<file path="src/rtl/ff_bist_pkg.sv">
// Shared types and constants for the flip-flop bank self-test sequencer:
// FSM states, stimulus vectors, expected-Q table and flip-flop indices.
package ff_bist_pkg;

  typedef enum logic [2:0] {
    ST_IDLE,
    ST_CLEAR,
    ST_APPLY,
    ST_CHECK,
    ST_DONE
  } state_e;

  typedef struct packed {
    logic j;
    logic k;
    logic s;
    logic r;
    logic d;
  } vec_t;

  localparam int unsigned NUM_VEC = 4;
  localparam logic [1:0]  LAST_VEC = 2'd3;

  localparam int unsigned FF_JK = 0;
  localparam int unsigned FF_SR = 1;
  localparam int unsigned FF_D  = 2;

  localparam vec_t VEC0 = 5'b00000;
  localparam vec_t VEC1 = 5'b01010;
  localparam vec_t VEC2 = 5'b10101;
  localparam vec_t VEC3 = 5'b11111;

  // Expected Q after each vector, bit order {D, SR, JK}; SR on v3 is the held value.
  localparam logic [2:0] EXP_Q0 = 3'b000;
  localparam logic [2:0] EXP_Q1 = 3'b000;
  localparam logic [2:0] EXP_Q2 = 3'b111;
  localparam logic [2:0] EXP_Q3 = 3'b110;

  function automatic vec_t vec_at(input logic [1:0] idx);
    case (idx)
      2'd0:    vec_at = VEC0;
      2'd1:    vec_at = VEC1;
      2'd2:    vec_at = VEC2;
      default: vec_at = VEC3;
    endcase
  endfunction

  function automatic logic [2:0] exp_q_at(input logic [1:0] idx);
    case (idx)
      2'd0:    exp_q_at = EXP_Q0;
      2'd1:    exp_q_at = EXP_Q1;
      2'd2:    exp_q_at = EXP_Q2;
      default: exp_q_at = EXP_Q3;
    endcase
  endfunction

endpackage

</file>
<file path="src/rtl/ff_bist_model.sv">
// Golden model of the JK/SR/D bank: cleared in CLEAR, advanced on the
// applied vector, and reports expected Q plus which flip-flops are comparable.
module ff_bist_model
  import ff_bist_pkg::*;
(
  input  logic       clk,
  input  logic       reset,
  input  logic       clear,
  input  logic       apply,
  input  vec_t       vec,
  input  logic [1:0] vec_idx,
  output logic [2:0] exp_q,
  output logic [2:0] cmp_valid
);

  logic [2:0] model_q, model_d;

  always_comb begin
    model_d = model_q;
    if (clear) begin
      model_d = '0;
    end else if (apply) begin
      case ({vec.j, vec.k})
        2'b01:   model_d[FF_JK] = 1'b0;
        2'b10:   model_d[FF_JK] = 1'b1;
        2'b11:   model_d[FF_JK] = ~model_q[FF_JK];
        default: model_d[FF_JK] = model_q[FF_JK];
      endcase
      // S=R=1 is illegal for an SR latch; the model simply holds.
      case ({vec.s, vec.r})
        2'b01:   model_d[FF_SR] = 1'b0;
        2'b10:   model_d[FF_SR] = 1'b1;
        default: model_d[FF_SR] = model_q[FF_SR];
      endcase
      model_d[FF_D] = vec.d;
    end
  end

  always_ff @(posedge clk) begin
    if (!reset) begin
      model_q <= '0;
    end else begin
      model_q <= model_d;
    end
  end

  always_comb begin
    cmp_valid = '1;
    if (vec_idx == LAST_VEC) begin
      cmp_valid[FF_SR] = 1'b0;
    end
  end

  assign exp_q = model_q;

endmodule

</file>
<file path="src/rtl/ff_bist_ctrl.sv">
// Self-test sequencer for a JK/SR/D flip-flop bank: CLEAR then four vectors
// per pass, Q checked after each. Optional Qn check: FF_BIST_QN_CHECK_EN.
module ff_bist_ctrl
  import ff_bist_pkg::*;
#(
  parameter int unsigned NUM_PASSES = 1,
  parameter int unsigned ERR_W      = 8
) (
  input  logic             clk,
  input  logic             reset,
  input  logic             start,
  output logic             busy,
  output logic             done,
  output logic             pass,
  output logic [ERR_W-1:0] err_count,
  output logic [2:0]       err_vec,
  output logic             ff_reset,
  output logic             j,
  output logic             k,
  output logic             s,
  output logic             r,
  output logic             d,
  input  logic             q_jk,
  input  logic             q_sr,
  input  logic             q_d,
  input  logic             qn_jk,
  input  logic             qn_sr,
  input  logic             qn_d
);

  localparam int unsigned SUM_W     = ERR_W + 3;
  localparam logic [7:0]  LAST_PASS = 8'(NUM_PASSES - 1);

  state_e           state_q, state_d;
  logic [1:0]       vec_idx_q, vec_idx_d;
  logic [7:0]       pass_cnt_q, pass_cnt_d;
  logic [ERR_W-1:0] err_count_q, err_count_d;
  logic [2:0]       err_vec_q, err_vec_d;
  logic             pass_q, pass_d;
  logic             ff_reset_q, ff_reset_d;
  vec_t             stim_q, stim_d;

  logic [2:0]       exp_q, cmp_valid, q_bus;
  logic [2:0]       miss_q, miss_qn, miss_any;
  logic [2:0]       miss_cnt;
  logic [SUM_W-1:0] err_sum;
  logic [ERR_W-1:0] err_sat;

  ff_bist_model u_model (
    .clk       (clk),
    .reset     (reset),
    .clear     (state_q == ST_CLEAR),
    .apply     (state_q == ST_APPLY),
    .vec       (stim_q),
    .vec_idx   (vec_idx_q),
    .exp_q     (exp_q),
    .cmp_valid (cmp_valid)
  );

  assign q_bus  = {q_d, q_sr, q_jk};
  assign miss_q = (q_bus ^ exp_q) & cmp_valid;

`ifdef FF_BIST_QN_CHECK_EN
  // Qn is checked on every flip-flop, including SR while its Q is masked.
  assign miss_qn = ~({qn_d, qn_sr, qn_jk} ^ q_bus);
`else
  logic unused_qn;
  assign unused_qn = ^{qn_d, qn_sr, qn_jk};
  assign miss_qn   = '0;
`endif

  assign miss_any = miss_q | miss_qn;
  assign miss_cnt = 3'(miss_q[0])  + 3'(miss_q[1])  + 3'(miss_q[2]) +
                    3'(miss_qn[0]) + 3'(miss_qn[1]) + 3'(miss_qn[2]);
  assign err_sum  = SUM_W'(err_count_q) + SUM_W'(miss_cnt);
  assign err_sat  = (|err_sum[SUM_W-1:ERR_W]) ? '1 : err_sum[ERR_W-1:0];

  always_comb begin
    state_d     = state_q;
    vec_idx_d   = vec_idx_q;
    pass_cnt_d  = pass_cnt_q;
    err_count_d = err_count_q;
    err_vec_d   = err_vec_q;
    pass_d      = pass_q;
    stim_d      = stim_q;

    case (state_q)
      ST_IDLE: begin
        if (start) begin
          state_d     = ST_CLEAR;
          vec_idx_d   = '0;
          pass_cnt_d  = '0;
          err_count_d = '0;
          err_vec_d   = '0;
          pass_d      = 1'b0;
        end
      end
      ST_CLEAR: begin
        state_d   = ST_APPLY;
        vec_idx_d = '0;
      end
      ST_APPLY: begin
        state_d = ST_CHECK;
      end
      ST_CHECK: begin
        err_count_d = err_sat;
        err_vec_d   = err_vec_q | miss_any;
        if (vec_idx_q != LAST_VEC) begin
          vec_idx_d = vec_idx_q + 2'd1;
          state_d   = ST_APPLY;
        end else if (pass_cnt_q != LAST_PASS) begin
          pass_cnt_d = pass_cnt_q + 8'd1;
          state_d    = ST_CLEAR;
        end else begin
          state_d = ST_DONE;
          pass_d  = (err_sat == '0);
        end
      end
      ST_DONE: begin
        state_d = ST_IDLE;
      end
      default: begin
        state_d = ST_IDLE;
      end
    endcase

    // Stimulus is registered on state entry so the bank sees a full cycle of setup.
    ff_reset_d = (state_d == ST_CLEAR);
    if (state_d == ST_APPLY) begin
      stim_d = vec_at(vec_idx_d);
    end else if (state_d == ST_CLEAR || state_d == ST_DONE) begin
      stim_d = '0;
    end
  end

  always_ff @(posedge clk) begin
    if (!reset) begin
      state_q     <= ST_IDLE;
      vec_idx_q   <= '0;
      pass_cnt_q  <= '0;
      err_count_q <= '0;
      err_vec_q   <= '0;
      pass_q      <= 1'b0;
      ff_reset_q  <= 1'b1;
      stim_q      <= '0;
    end else begin
      state_q     <= state_d;
      vec_idx_q   <= vec_idx_d;
      pass_cnt_q  <= pass_cnt_d;
      err_count_q <= err_count_d;
      err_vec_q   <= err_vec_d;
      pass_q      <= pass_d;
      ff_reset_q  <= ff_reset_d;
      stim_q      <= stim_d;
    end
  end

  assign busy      = (state_q == ST_CLEAR) || (state_q == ST_APPLY) || (state_q == ST_CHECK);
  assign done      = (state_q == ST_DONE);
  assign pass      = pass_q;
  assign err_count = err_count_q;
  assign err_vec   = err_vec_q;
  assign ff_reset  = ff_reset_q;
  assign j         = stim_q.j;
  assign k         = stim_q.k;
  assign s         = stim_q.s;
  assign r         = stim_q.r;
  assign d         = stim_q.d;

endmodule

</file>
<file path="config.mk">
export PLATFORM = asap7
export DESIGN_NAME = ff_bist_ctrl
export DESIGN_NICKNAME = d
export VERILOG_FILES = /design/src/rtl/ff_bist_pkg.sv /design/src/rtl/ff_bist_model.sv /design/src/rtl/ff_bist_ctrl.sv
export SDC_FILE = /design/constraint.sdc
export NUM_CORES = 1
export LEC_CHECK = 0
export ABC_AREA = 1
export BUFFER_PORTS_ARGS = -buffer_cell BUFx2_ASAP7_75t_R
export CORE_ASPECT_RATIO = 1.2
export CORE_MARGIN = 0.5
export CORE_UTILIZATION = 49
export CORNER = TC
export CTS_CLUSTER_DIAMETER = 40
export CTS_CLUSTER_SIZE = 24
export DETAILED_ROUTE_END_ITERATION = 16
export GPL_TIMING_DRIVEN = 0
export PLACE_DENSITY = 0.71
export SYNTH_ARGS = -nofsm -noshare
export SYNTH_HDL_FRONTEND = slang
export SYNTH_SLANG_ARGS = --single-unit
export TNS_END_PERCENT = 30
</file>
<file path="constraint.sdc">
# times in ps, capacitances in fF
create_clock -name clk -period 775 [get_ports clk]
set_input_delay 116.25 -clock clk [delete_from_list [all_inputs] [get_ports clk]]
set_output_delay 116.25 -clock clk [all_outputs]
set_load 5 [all_outputs]
</file>
==> impl_metrics.json, run 1 <==
{
  "core_area_um2": 54.68,
  "r2r_cells": 12,
  "rr_startpoint": "u_model.exp_q[0]$_SDFFE_PP0P_",
  "drc": 0,
  "yosys_register_bits": 31,
  "wl_um": 447,
  "cp_num_buf_inv": 2,
  "required_ps": 810,
  "avgSynthCellArea_um2": 0.1233,
  "hold_path_class": "flip-flop to flip-flop",
  "die_h_um": 9.168,
  "cp_slowest_cell": "FAx1",
  "yosysWarnings": 1,
  "ys_seq_area_share_pct": 33.17,
  "critPathMaxStageDelay_ps": 61,
  "grt_pass1_wl_um": 771,
  "hold_violations": 0,
  "crit_fanout": 4,
  "fillers": 320,
  "clk_latency_ps": 51,
  "clock_path_buffers": 2,
  "endpoint": "pass$_SDFFE_PN0P_",
  "cp_cell_sequence": "BUFx2 -> XNOR2x2 -> FAx1 -> INVx1 -> NAND3x1 -> FAx1 -> NAND2x1 -> NOR2x1 -> NAND3x1 -> OAI21x1 -> NOR2x1 -> NAND3x1 -> AOI21x1",
  "worst_pin_slew_ps": 111.9,
  "outcome": "finished, final reports clean",
  "track_usage_pct": 8.491,
  "core.rowCount": 30,
  "layout.area.seq_um2": 9.040,
  "cpLargestDelayFamily": "simple AND/OR/NAND/NOR gates",
  "drv_cap": 0,
  "cts_made_buffers": 5,
  "dr.first_iter.drc_count": 44,
  "start_util_pct": 49.84,
  "clock-root-buffer": "BUFx2",
  "tritoncts": "done",
  "clock_sinks": 31,
  "io_pins": 29,
  "post_drt_wl_per_cell_um": 1.433,
  "finalNonFillerCells": 312,
  "slew_headroom_pct": 65.03,
  "grt_overflow": 0,
  "mostFrequentLayoutCell": "INVx1",
  "hpwlAfterDp_um": 346.6,
  "path_clk_slew_ps": 27,
  "fmax_mhz": 2195,
  "p_leak_uw": 0.02742,
  "hold_buffers": 0,
  "layout.nets": 263,
  "routed_via_density": 5.923,
  "setup_viol": 0,
  "ant_nets": 0,
  "reg2reg_slack_ps": 328,
  "cts_resized": 0,
  "io_buffers": 24,
  "drive_gt1_share_pct": 29.37,
  "drv_slew": 0,
  "crit_cells": 13,
  "power_density_nw_per_um2": 3145,
  "postSynthCellCount": 221,
  "synth_area_um2": 27.25,
  "crit_start": "q_jk",
  "first_pass_iters": 3,
  "h-tree-depth": 2,
  "endpoint_kind": "flip-flop",
  "die_w_um": 7.807,
  "crit_type": "input port to flip-flop",
  "cp-start-kind": "input port",
  "finalCriticalPeriod_ps": 455.6,
  "ys_types": 29,
  "r2r-end": "pass$_SDFFE_PN0P_",
  "grt_pass1_vias": 1842,
  "fin_tns_setup_ps": 0,
  "fin_skew_ps": 5.173,
  "fin_crit_sh_pct": 58.79,
  "die_area_um2": 71.57,
  "synth-async-reset-ratio_pct": 0,
  "rsz0062_at_grt": "no",
  "cp_data_arrival_time_ps": 491,
  "grt_max_degree": 11,
  "multiInputGateArea_um2": 15.83,
  "n_antenna_cell": 0,
  "gp_congestion": 0.5228,
  "cts_setup_buffers": 0,
  "layout_common_cells": "INVx1 (35), BUFx2 (34), DFFHQNx1 (31)",
  "placedCellCount": 305,
  "syn-num-nets": 232,
  "peakVddDrop_v": 0.0007113,
  "ys.flop_type": "DFFHQNx1",
  "syn2layout_area_growth_pct": 15.36,
  "path_common_cell": "NAND3x1",
  "via_count": 1848
}
## report_power, final
part	total (uW)	switching (uW)	internal (uW)	leakage, uW
Clock	30.6	16.3	14.3	0.000784
Combinational	18.7	12.7	6.00	0.0198
Sequential	49.6	1.18	48.4	0.00681
Total	98.9	30.1	68.7	0.0274
## Yosys cell counts, drive strengths merged (2+ instances only)
cell     n  share of area (%)
NOR3     3                1.8
AOI21   12                5.1
OR3      5                1.6
INV     40                7.0
BUF      6                1.8
AO21    10                3.2
AOI22    2                1.1
XNOR2    4                2.4
OA211    4                1.7
NAND3    7                4.1
AO32    10                4.3
OA21     3                1.1
XOR2     4                2.4
NOR2    29                9.7
DFFHQN  31                 33
OAI21    6                2.6
AND3     6                2.8
FA       2                1.5
NAND2   27                9.5
AND2     8                2.6
## how the worst min path moves through the flow
| stage | start | end | slack, ps | depth (start not counted) |
|---|---|---|---|---|
| 6_report | pass_cnt_q[1]$_SDFFE_PN0P_ | pass_cnt_q[1]$_SDFFE_PN0P_ | 58 | 1 |
| 5_1_grt | pass_cnt_q[1]$_SDFFE_PN0P_ | pass_cnt_q[1]$_SDFFE_PN0P_ | 59 | 1 |
| 4_1_cts | pass_cnt_q[1]$_SDFFE_PN0P_ | pass_cnt_q[1]$_SDFFE_PN0P_ | 58 | 1 |
| 3_5_place_dp | pass_cnt_q[1]$_SDFFE_PN0P_ | pass_cnt_q[1]$_SDFFE_PN0P_ | 59 | 1 |
| 3_3_place_gp | pass_cnt_q[1]$_SDFFE_PN0P_ | pass_cnt_q[1]$_SDFFE_PN0P_ | 57 | 1 |
| 2_1_floorplan | pass_cnt_q[1]$_SDFFE_PN0P_ | pass_cnt_q[1]$_SDFFE_PN0P_ | 56 | 1 |
## worst register-to-register path, stage delays in order (launching register included)
cell      delay, ps
DFFHQNx1         66
XNOR2x2          45
FAx1             62
INVx1            22
NAND3x1          28
FAx1             42
NAND2x1          40
NOR2x1           25
NAND3x1          36
OAI21x1          24
NOR2x1           17
NAND3x1          13
AOI21x1          13
## registers in the layout, indices dropped and copies added, names as in the netlist
| name | count |
|---|---|
| err_count | 8 |
| err_vec | 3 |
| ff_reset | 1 |
| j | 1 |
| k | 1 |
| pass | 1 |
| pass_cnt_q | 8 |
| state_q | 3 |
| u_model.exp_q | 3 |
| vec_idx_q | 2 |
## kinds of logic after synthesis
| logic type | after synthesis | share of synthesized area, % |
|---|---|---|
| buffers and inverters | 46 | 8.721 |
| flip-flops | 31 | 33.17 |
| AO/OA/AOI/OAI | 47 | 19.10 |
| adder cells (fa/ha/maj) | 2 | 1.498 |
| AND/OR/NAND/NOR | 87 | 32.80 |
| XOR/XNOR | 8 | 4.708 |
## metal layers
| layer | vias up | part of all wire (%) | wire length, um | global-route usage, % |
|---|---|---|---|---|
| M7 | - | 0 | 0 | 0 |
| M6 | 0 | 0 | 0 | 0 |
| M5 | 0 | 2.7 | 12 | 2.768 |
| M4 | 19 | 5.6 | 25 | 2.232 |
| M3 | 64 | 54 | 241 | 17.97 |
| M2 | 996 | 38 | 168 | 18.08 |
| M1 | 769 | - | - | - |
## area by class of cell
| cell class | instances | share of cell area, % |
|---|---|---|
| plain buffers | 6 | 1.531 |
| repair buffers | 24 | 5.566 |
| clock buffers | 7 | 2.180 |
| inverters | 40 | 6.030 |
| multi-input cells | 144 | 50.37 |
| flip-flops and latches | 31 | 28.76 |
| well taps | 60 | 5.566 |
## through the flow
step / util (%) / total power (uW) / setup WS [ps] / cell area (um2) / hold slack (ps)
global route: 57.49 / 101.4 / 309.9 / 31.43 / 59.32
finish: 57.49 / 98.86 / 319.4 / 31.43 / 58.01
detailed placement: 56.24 / 70.41 / 269.7 / 30.75 / 58.87
floorplan: - / 67.56 / 308.4 / 27.25 / 56.17
global placement: 56.24 / 70.32 / 270.3 / 30.75 / 57.20
CTS: 57.49 / 99.24 / 323.9 / 31.43 / 58.28
(Power assumes the default switching activity.)
==> run 2: changes to the inputs <==
--- a/config.mk
+++ b/config.mk
@@ -15,7 +15,7 @@
 export CTS_CLUSTER_SIZE = 24
 export DETAILED_ROUTE_END_ITERATION = 16
 export GPL_TIMING_DRIVEN = 0
-export PLACE_DENSITY = 0.71
+export PLACE_DENSITY = 0.74
 export SYNTH_ARGS = -nofsm -noshare
 export SYNTH_HDL_FRONTEND = slang
 export SYNTH_SLANG_ARGS = --single-unit
==> constraint.sdc (replaced) <==
# times in ps, capacitances in fF
create_clock -name clk -period 380 [get_ports clk]
set_input_delay 57 -clock clk [delete_from_list [all_inputs] [get_ports clk]]
set_output_delay 57 -clock clk [all_outputs]
set_load 5 [all_outputs]
==> run 2 against run 1 <==
The flow now finishes with violations (setup timing). Core utilization increased by 1.5 points. Global-route usage increased by 0.091 points. Hold slack got worse by 34 ps. Flip-flop and latch count unchanged. Clock power increased by 110%. Register-to-register slack got worse by 340 ps. Sequential power increased by 100%. Design area increased by 2.6%. Clock-buffer cell count unchanged. Power increased by 110%. First-iteration DRC count decreased by 45%. Critical path type is now flip-flop to flip-flop. Critical endpoint unchanged. Largest power group unchanged.
==> impl_metrics.json, run 2 (synthesized netlist as in run 1, its figures left out) <==
{
  "track_usage_pct": 8.582,
  "rr_startpoint": "u_model.exp_q[2]$_SDFFE_PP0P_",
  "first_pass_iters": 3,
  "min_path_cells": 2,
  "crit_fanout": 3,
  "path_clk_slew_ps": 32,
  "mostFrequentLayoutCell": "INVx1",
  "hold_buffers": 0,
  "crit_start": "u_model.exp_q[2]$_SDFFE_PP0P_",
  "clock_sinks": 31,
  "clock-root-buffer": "BUFx2",
  "tritoncts": "done",
  "die_w_um": 7.807,
  "outcome": "complete, but fails checks",
  "fin_tns_setup_ps": -18.27,
  "fin_util_pct": 58.99,
  "start_util_pct": 49.84,
  "power_uw": 205.8,
  "die_area_um2": 71.57,
  "slew_headroom_pct": 64.61,
  "layout.nets": 270,
  "p_leak_uw": 0.02881,
  "grt_overflow": 0,
  "fillers": 296,
  "fin_skew_ps": 5.632,
  "worst_pin_slew_ps": 113.2,
  "grt_pass1_vias": 1823,
  "grt_max_degree": 11,
  "rsz0062_at_grt": "yes",
  "grt_pass1_wl_um": 774,
  "timing.final.ws_setup_ps": -15.56,
  "required_ps": 428,
  "dr.first_iter.drc_count": 24,
  "multiInputGateArea_um2": 15.97,
  "hold_violations": 0,
  "drv_cap": 0,
  "core_area_um2": 54.68,
  "crit_type": "flip-flop to flip-flop",
  "drv_slew": 0,
  "core.rowCount": 30,
  "post_drt_wl_per_cell_um": 1.406,
  "cp_data_arrival_time_ps": 444,
  "h-tree-depth": 2,
  "pre_cts_slack_ps": -65.13,
  "io_buffers": 24,
  "hold_end": "ff_reset$_SDFF_PN1_",
  "fin_crit_sh_pct": 104.1,
  "n_antenna_cell": 0,
  "drive_gt1_share_pct": 31.92,
  "ant_nets": 0,
  "syn2layout_area_growth_pct": 18.35,
  "clk_latency_ps": 52,
  "layout.area.seq_um2": 9.040,
  "gp_congestion": 0.5047,
  "finalCriticalPeriod_ps": 395.6,
  "layout_common_cells": "INVx1 (35), BUFx2 (34), DFFHQNx1 (31)",
  "peakVddDrop_v": 0.001869,
  "routed_via_density": 6.006,
  "via_count": 1922,
  "reg2reg_slack_ps": -16,
  "drc": 0,
  "power_density_nw_per_um2": 6382,
  "cp-start-kind": "flip-flop",
  "die_h_um": 9.168,
  "clock_path_buffers": 2,
  "io_pins": 29,
  "violations": "setup timing",
  "wl_um": 450,
  "endpoint_kind": "flip-flop",
  "hpwlAfterDp_um": 333.9,
  "r2r_cells": 13,
  "setup_viol": 3,
  "cts_made_buffers": 5,
  "fmax_mhz": 2528,
  "r2r-end": "pass$_SDFFE_PN0P_",
  "hold_path_class": "input port to flip-flop",
  "worstHoldStart": "reset"
}
[run 2: critical path, cell delays in order, from the launching register on]
cell and delay (ps):
DFFHQNx1 61, XNOR2x2 43, FAx1 62, INVx1 22
NAND3x1 18, FAx1 34, NAND2x1 26, BUFx3 25
XOR2x2 34, NOR2x1 12, NAND2x1 14, NOR2x1 14
NAND3x1 16, AOI21x1 11
[run 2: through the flow]
step / hold WS (ps) / instance area [um2] / std cells
after floorplan: 56.17 / 27.25 / 221
after global placement: 57.20 / 30.75 / 305
after detailed placement: 58.36 / 30.75 / 305
after CTS: 22.13 / 32.25 / 320
after global routing: 21.70 / 32.25 / 320
final: 23.59 / 32.25 / 320
[run 2: layout make-up]
| type | instances | share of cell area [%] |
|---|---|---|
| multi-input combinational | 144 | 49.50 |
| inverter | 40 | 5.877 |
| sequential | 31 | 28.03 |
| tap | 60 | 5.425 |
| clock buffer | 7 | 2.125 |
| timing repair buffer | 31 | 7.324 |
| clock inverter | 1 | 0.2260 |
| buffer | 6 | 1.492 |
[run 2: worst max path at each step]
stage                                   end  cells after the start
after floorplan           pass$_SDFFE_PN0P_                     12
after global placement    pass$_SDFFE_PN0P_                     13
after detailed placement  pass$_SDFFE_PN0P_                     13
after CTS                 pass$_SDFFE_PN0P_                     13
after global routing      pass$_SDFFE_PN0P_                     13
final                     pass$_SDFFE_PN0P_                     13
[run 2: where the power goes]
part / internal, uW / switching [uW] / leakage (uW)
Sequential: 98.7 / 2.42 / 0.00681
Clock: 30.2 / 35.0 / 0.000861
Combinational: 13.2 / 26.3 / 0.0211
Total: 142 / 63.7 / 0.0288
[run 2: layer usage]
metal / routed length [um] / share of wire, % / GRT usage, %
M5: 12 / 2.7 / 2.473
M3: 231 / 51 / 16.97
M6: 0 / 0 / 0
M2: 178 / 40 / 19.89
M4: 27 / 6.0 / 2.473
M7: 0 / 0 / 0
[run 2: repair_timing]
item                                    in CTS  in global routing
setup buffers                                7                  0
cloned                                       0                  0
hold endpoints to repair                     0                  0
resized for setup                            1                  0
pin swaps                                    8                  8
endpoints found under the setup margin       8                  7
==> run 3: changes to the inputs <==
--- a/config.mk
+++ b/config.mk
@@ -16,6 +16,8 @@
 export DETAILED_ROUTE_END_ITERATION = 16
 export GPL_TIMING_DRIVEN = 0
 export PLACE_DENSITY = 0.74
+export SETUP_SLACK_MARGIN = 50.0
+export SKIP_CTS_REPAIR_TIMING = 1
 export SYNTH_ARGS = -nofsm -noshare
 export SYNTH_HDL_FRONTEND = slang
 export SYNTH_SLANG_ARGS = --single-unit
==> run 3 against run 2 <==
The flow still finishes with violations (setup timing). Maximum frequency fell by 2.7%. Combinational power hardly changed. Cell count increased by 0.31%. Die area unchanged. Power rose by 9.3%. Wire length is 1.1% lower. Clock-buffer cell count grew 1. Register-to-register slack lost 11 ps. Clock power rose by 30%. Largest power group unchanged.
==> impl_metrics.json, run 3 (synthesized netlist as in run 1, its figures left out) <==
{
  "hpwlAfterDp_um": 333.5,
  "cp_data_arrival_time_ps": 441,
  "routed_via_density": 5.925,
  "peakVddDrop_v": 0.002485,
  "pre_cts_slack_ps": -64.95,
  "setup_viol": 6,
  "syn2layout_area_growth_pct": 19.69,
  "core.rowCount": 30,
  "first_pass_iters": 2,
  "worst_hold_slack_ps": 21.80,
  "start_util_pct": 49.84,
  "fin_skew_ps": 6.666,
  "tritoncts": "done",
  "fin_tns_setup_ps": -67.41,
  "fin_area_um2": 32.62,
  "hold_violations": 0,
  "core_area_um2": 54.68,
  "hold_path_class": "input port to flip-flop",
  "drv_slew": 0,
  "io_pins": 29,
  "dr.first_iter.drc_count": 23,
  "grt_overflow": 0,
  "finalCriticalPeriod_ps": 406.3,
  "clk_latency_ps": 52,
  "route.m3.wl_um": 232,
  "via_count": 1902,
  "die_h_um": 9.168,
  "violations": "setup timing",
  "drive_gt1_share_pct": 32.18,
  "power_uw": 224.9,
  "fin_crit_sh_pct": 106.9,
  "drc": 0,
  "n_antenna_cell": 0,
  "io_buffers": 24,
  "gp_congestion": 0.4851,
  "die_area_um2": 71.57,
  "layout_common_cells": "INVx1 (35), BUFx2 (34), DFFHQNx1 (31)",
  "place_area_um2": 30.75,
  "track_usage_pct": 8.390,
  "layout.nets": 271,
  "clock_sinks": 31,
  "p_leak_uw": 0.02949,
  "path_clk_slew_ps": 35,
  "wl_m4_um": 25,
  "mostFrequentLayoutCell": "INVx1",
  "clock_path_buffers": 2,
  "outcome": "complete, but fails checks",
  "fmax_mhz": 2461,
  "clock-root-buffer": "BUFx2",
  "grt_max_degree": 11,
  "wl_m2_um": 173,
  "slew_headroom_pct": 64.42,
  "crit_fanout": 3,
  "wl_um": 445,
  "crit_type": "flip-flop to flip-flop",
  "cp-start-kind": "flip-flop",
  "grt_pass1_vias": 1789,
  "timing.final.ws_setup_ps": -26.34,
  "worst_pin_slew_ps": 113.9,
  "cts_made_buffers": 5,
  "drv_cap": 0,
  "endpoint_kind": "flip-flop",
  "rsz0062_at_grt": "yes",
  "required_ps": 415,
  "power_density_nw_per_um2": 6896,
  "h-tree-depth": 2,
  "post_drt_wl_per_cell_um": 1.386,
  "die_w_um": 7.807,
  "grt_pass1_wl_um": 756,
  "ant_nets": 0
}
==> run 3: final cells by class <==
class / instances / area (um2)
buffer: 6 / 0.4811
clock buffer: 8 / 1.035
fill: 307 / 22.06
inverter: 40 / 1.895
multi-input combinational: 144 / 15.97
sequential: 31 / 9.040
tap: 60 / 1.750
timing repair buffer: 32 / 2.449
==> run 3: where the power goes <==
part           total [uW]  switching [uW]  leakage, uW  internal (uW)
logic                39.3            26.2       0.0213           13.1
registers             101            2.38      0.00681           98.6
clock network        84.6            35.6      0.00133           49.0
total                 225            64.2       0.0295            161
==> run 3: per-stage QoR <==
step	util, %	instances
final	59.65	321
after global routing	59.65	321
after CTS	58.13	313
after detailed placement	56.24	305
after global placement	56.24	305
after floorplan	-	221
==> run 3: worst max-delay path, stage by stage (launching register included) <==
cell and delay, ps:
DFFHQNx1 63, XNOR2x2 42, FAx1 53, INVx1 20, NAND3x1 24, FAx1 30, NAND2x1 35, NOR2x1 27
BUFx3 26, AOI21x1 13, OAI21x1 14, NOR2x1 17, NAND3x1 12, AOI21x1 12
==> run 3: worst paths after layout <==
kind	startpoint	endpoint	slack, ps	cells past startpoint
max reg2reg	u_model.exp_q[2]$_SDFFE_PP0P_	pass$_SDFFE_PN0P_	-26	13
min reg2reg	pass_cnt_q[1]$_SDFFE_PN0P_	pass_cnt_q[1]$_SDFFE_PN0P_	57	1
max	u_model.exp_q[2]$_SDFFE_PP0P_	pass$_SDFFE_PN0P_	-26	13
min	reset	ff_reset$_SDFF_PN1_	22	2
==> run 3: layer usage <==
metal / up-vias / share of wire (%) / global-route usage, %
M1: 785 / - / -
M2: 1021 / 39 / 18.83
M3: 73 / 52 / 16.84
M4: 23 / 5.6 / 2.413
M5: 0 / 3.1 / 2.768
M6: 0 / 0 / 0
M7: - / 0 / 0
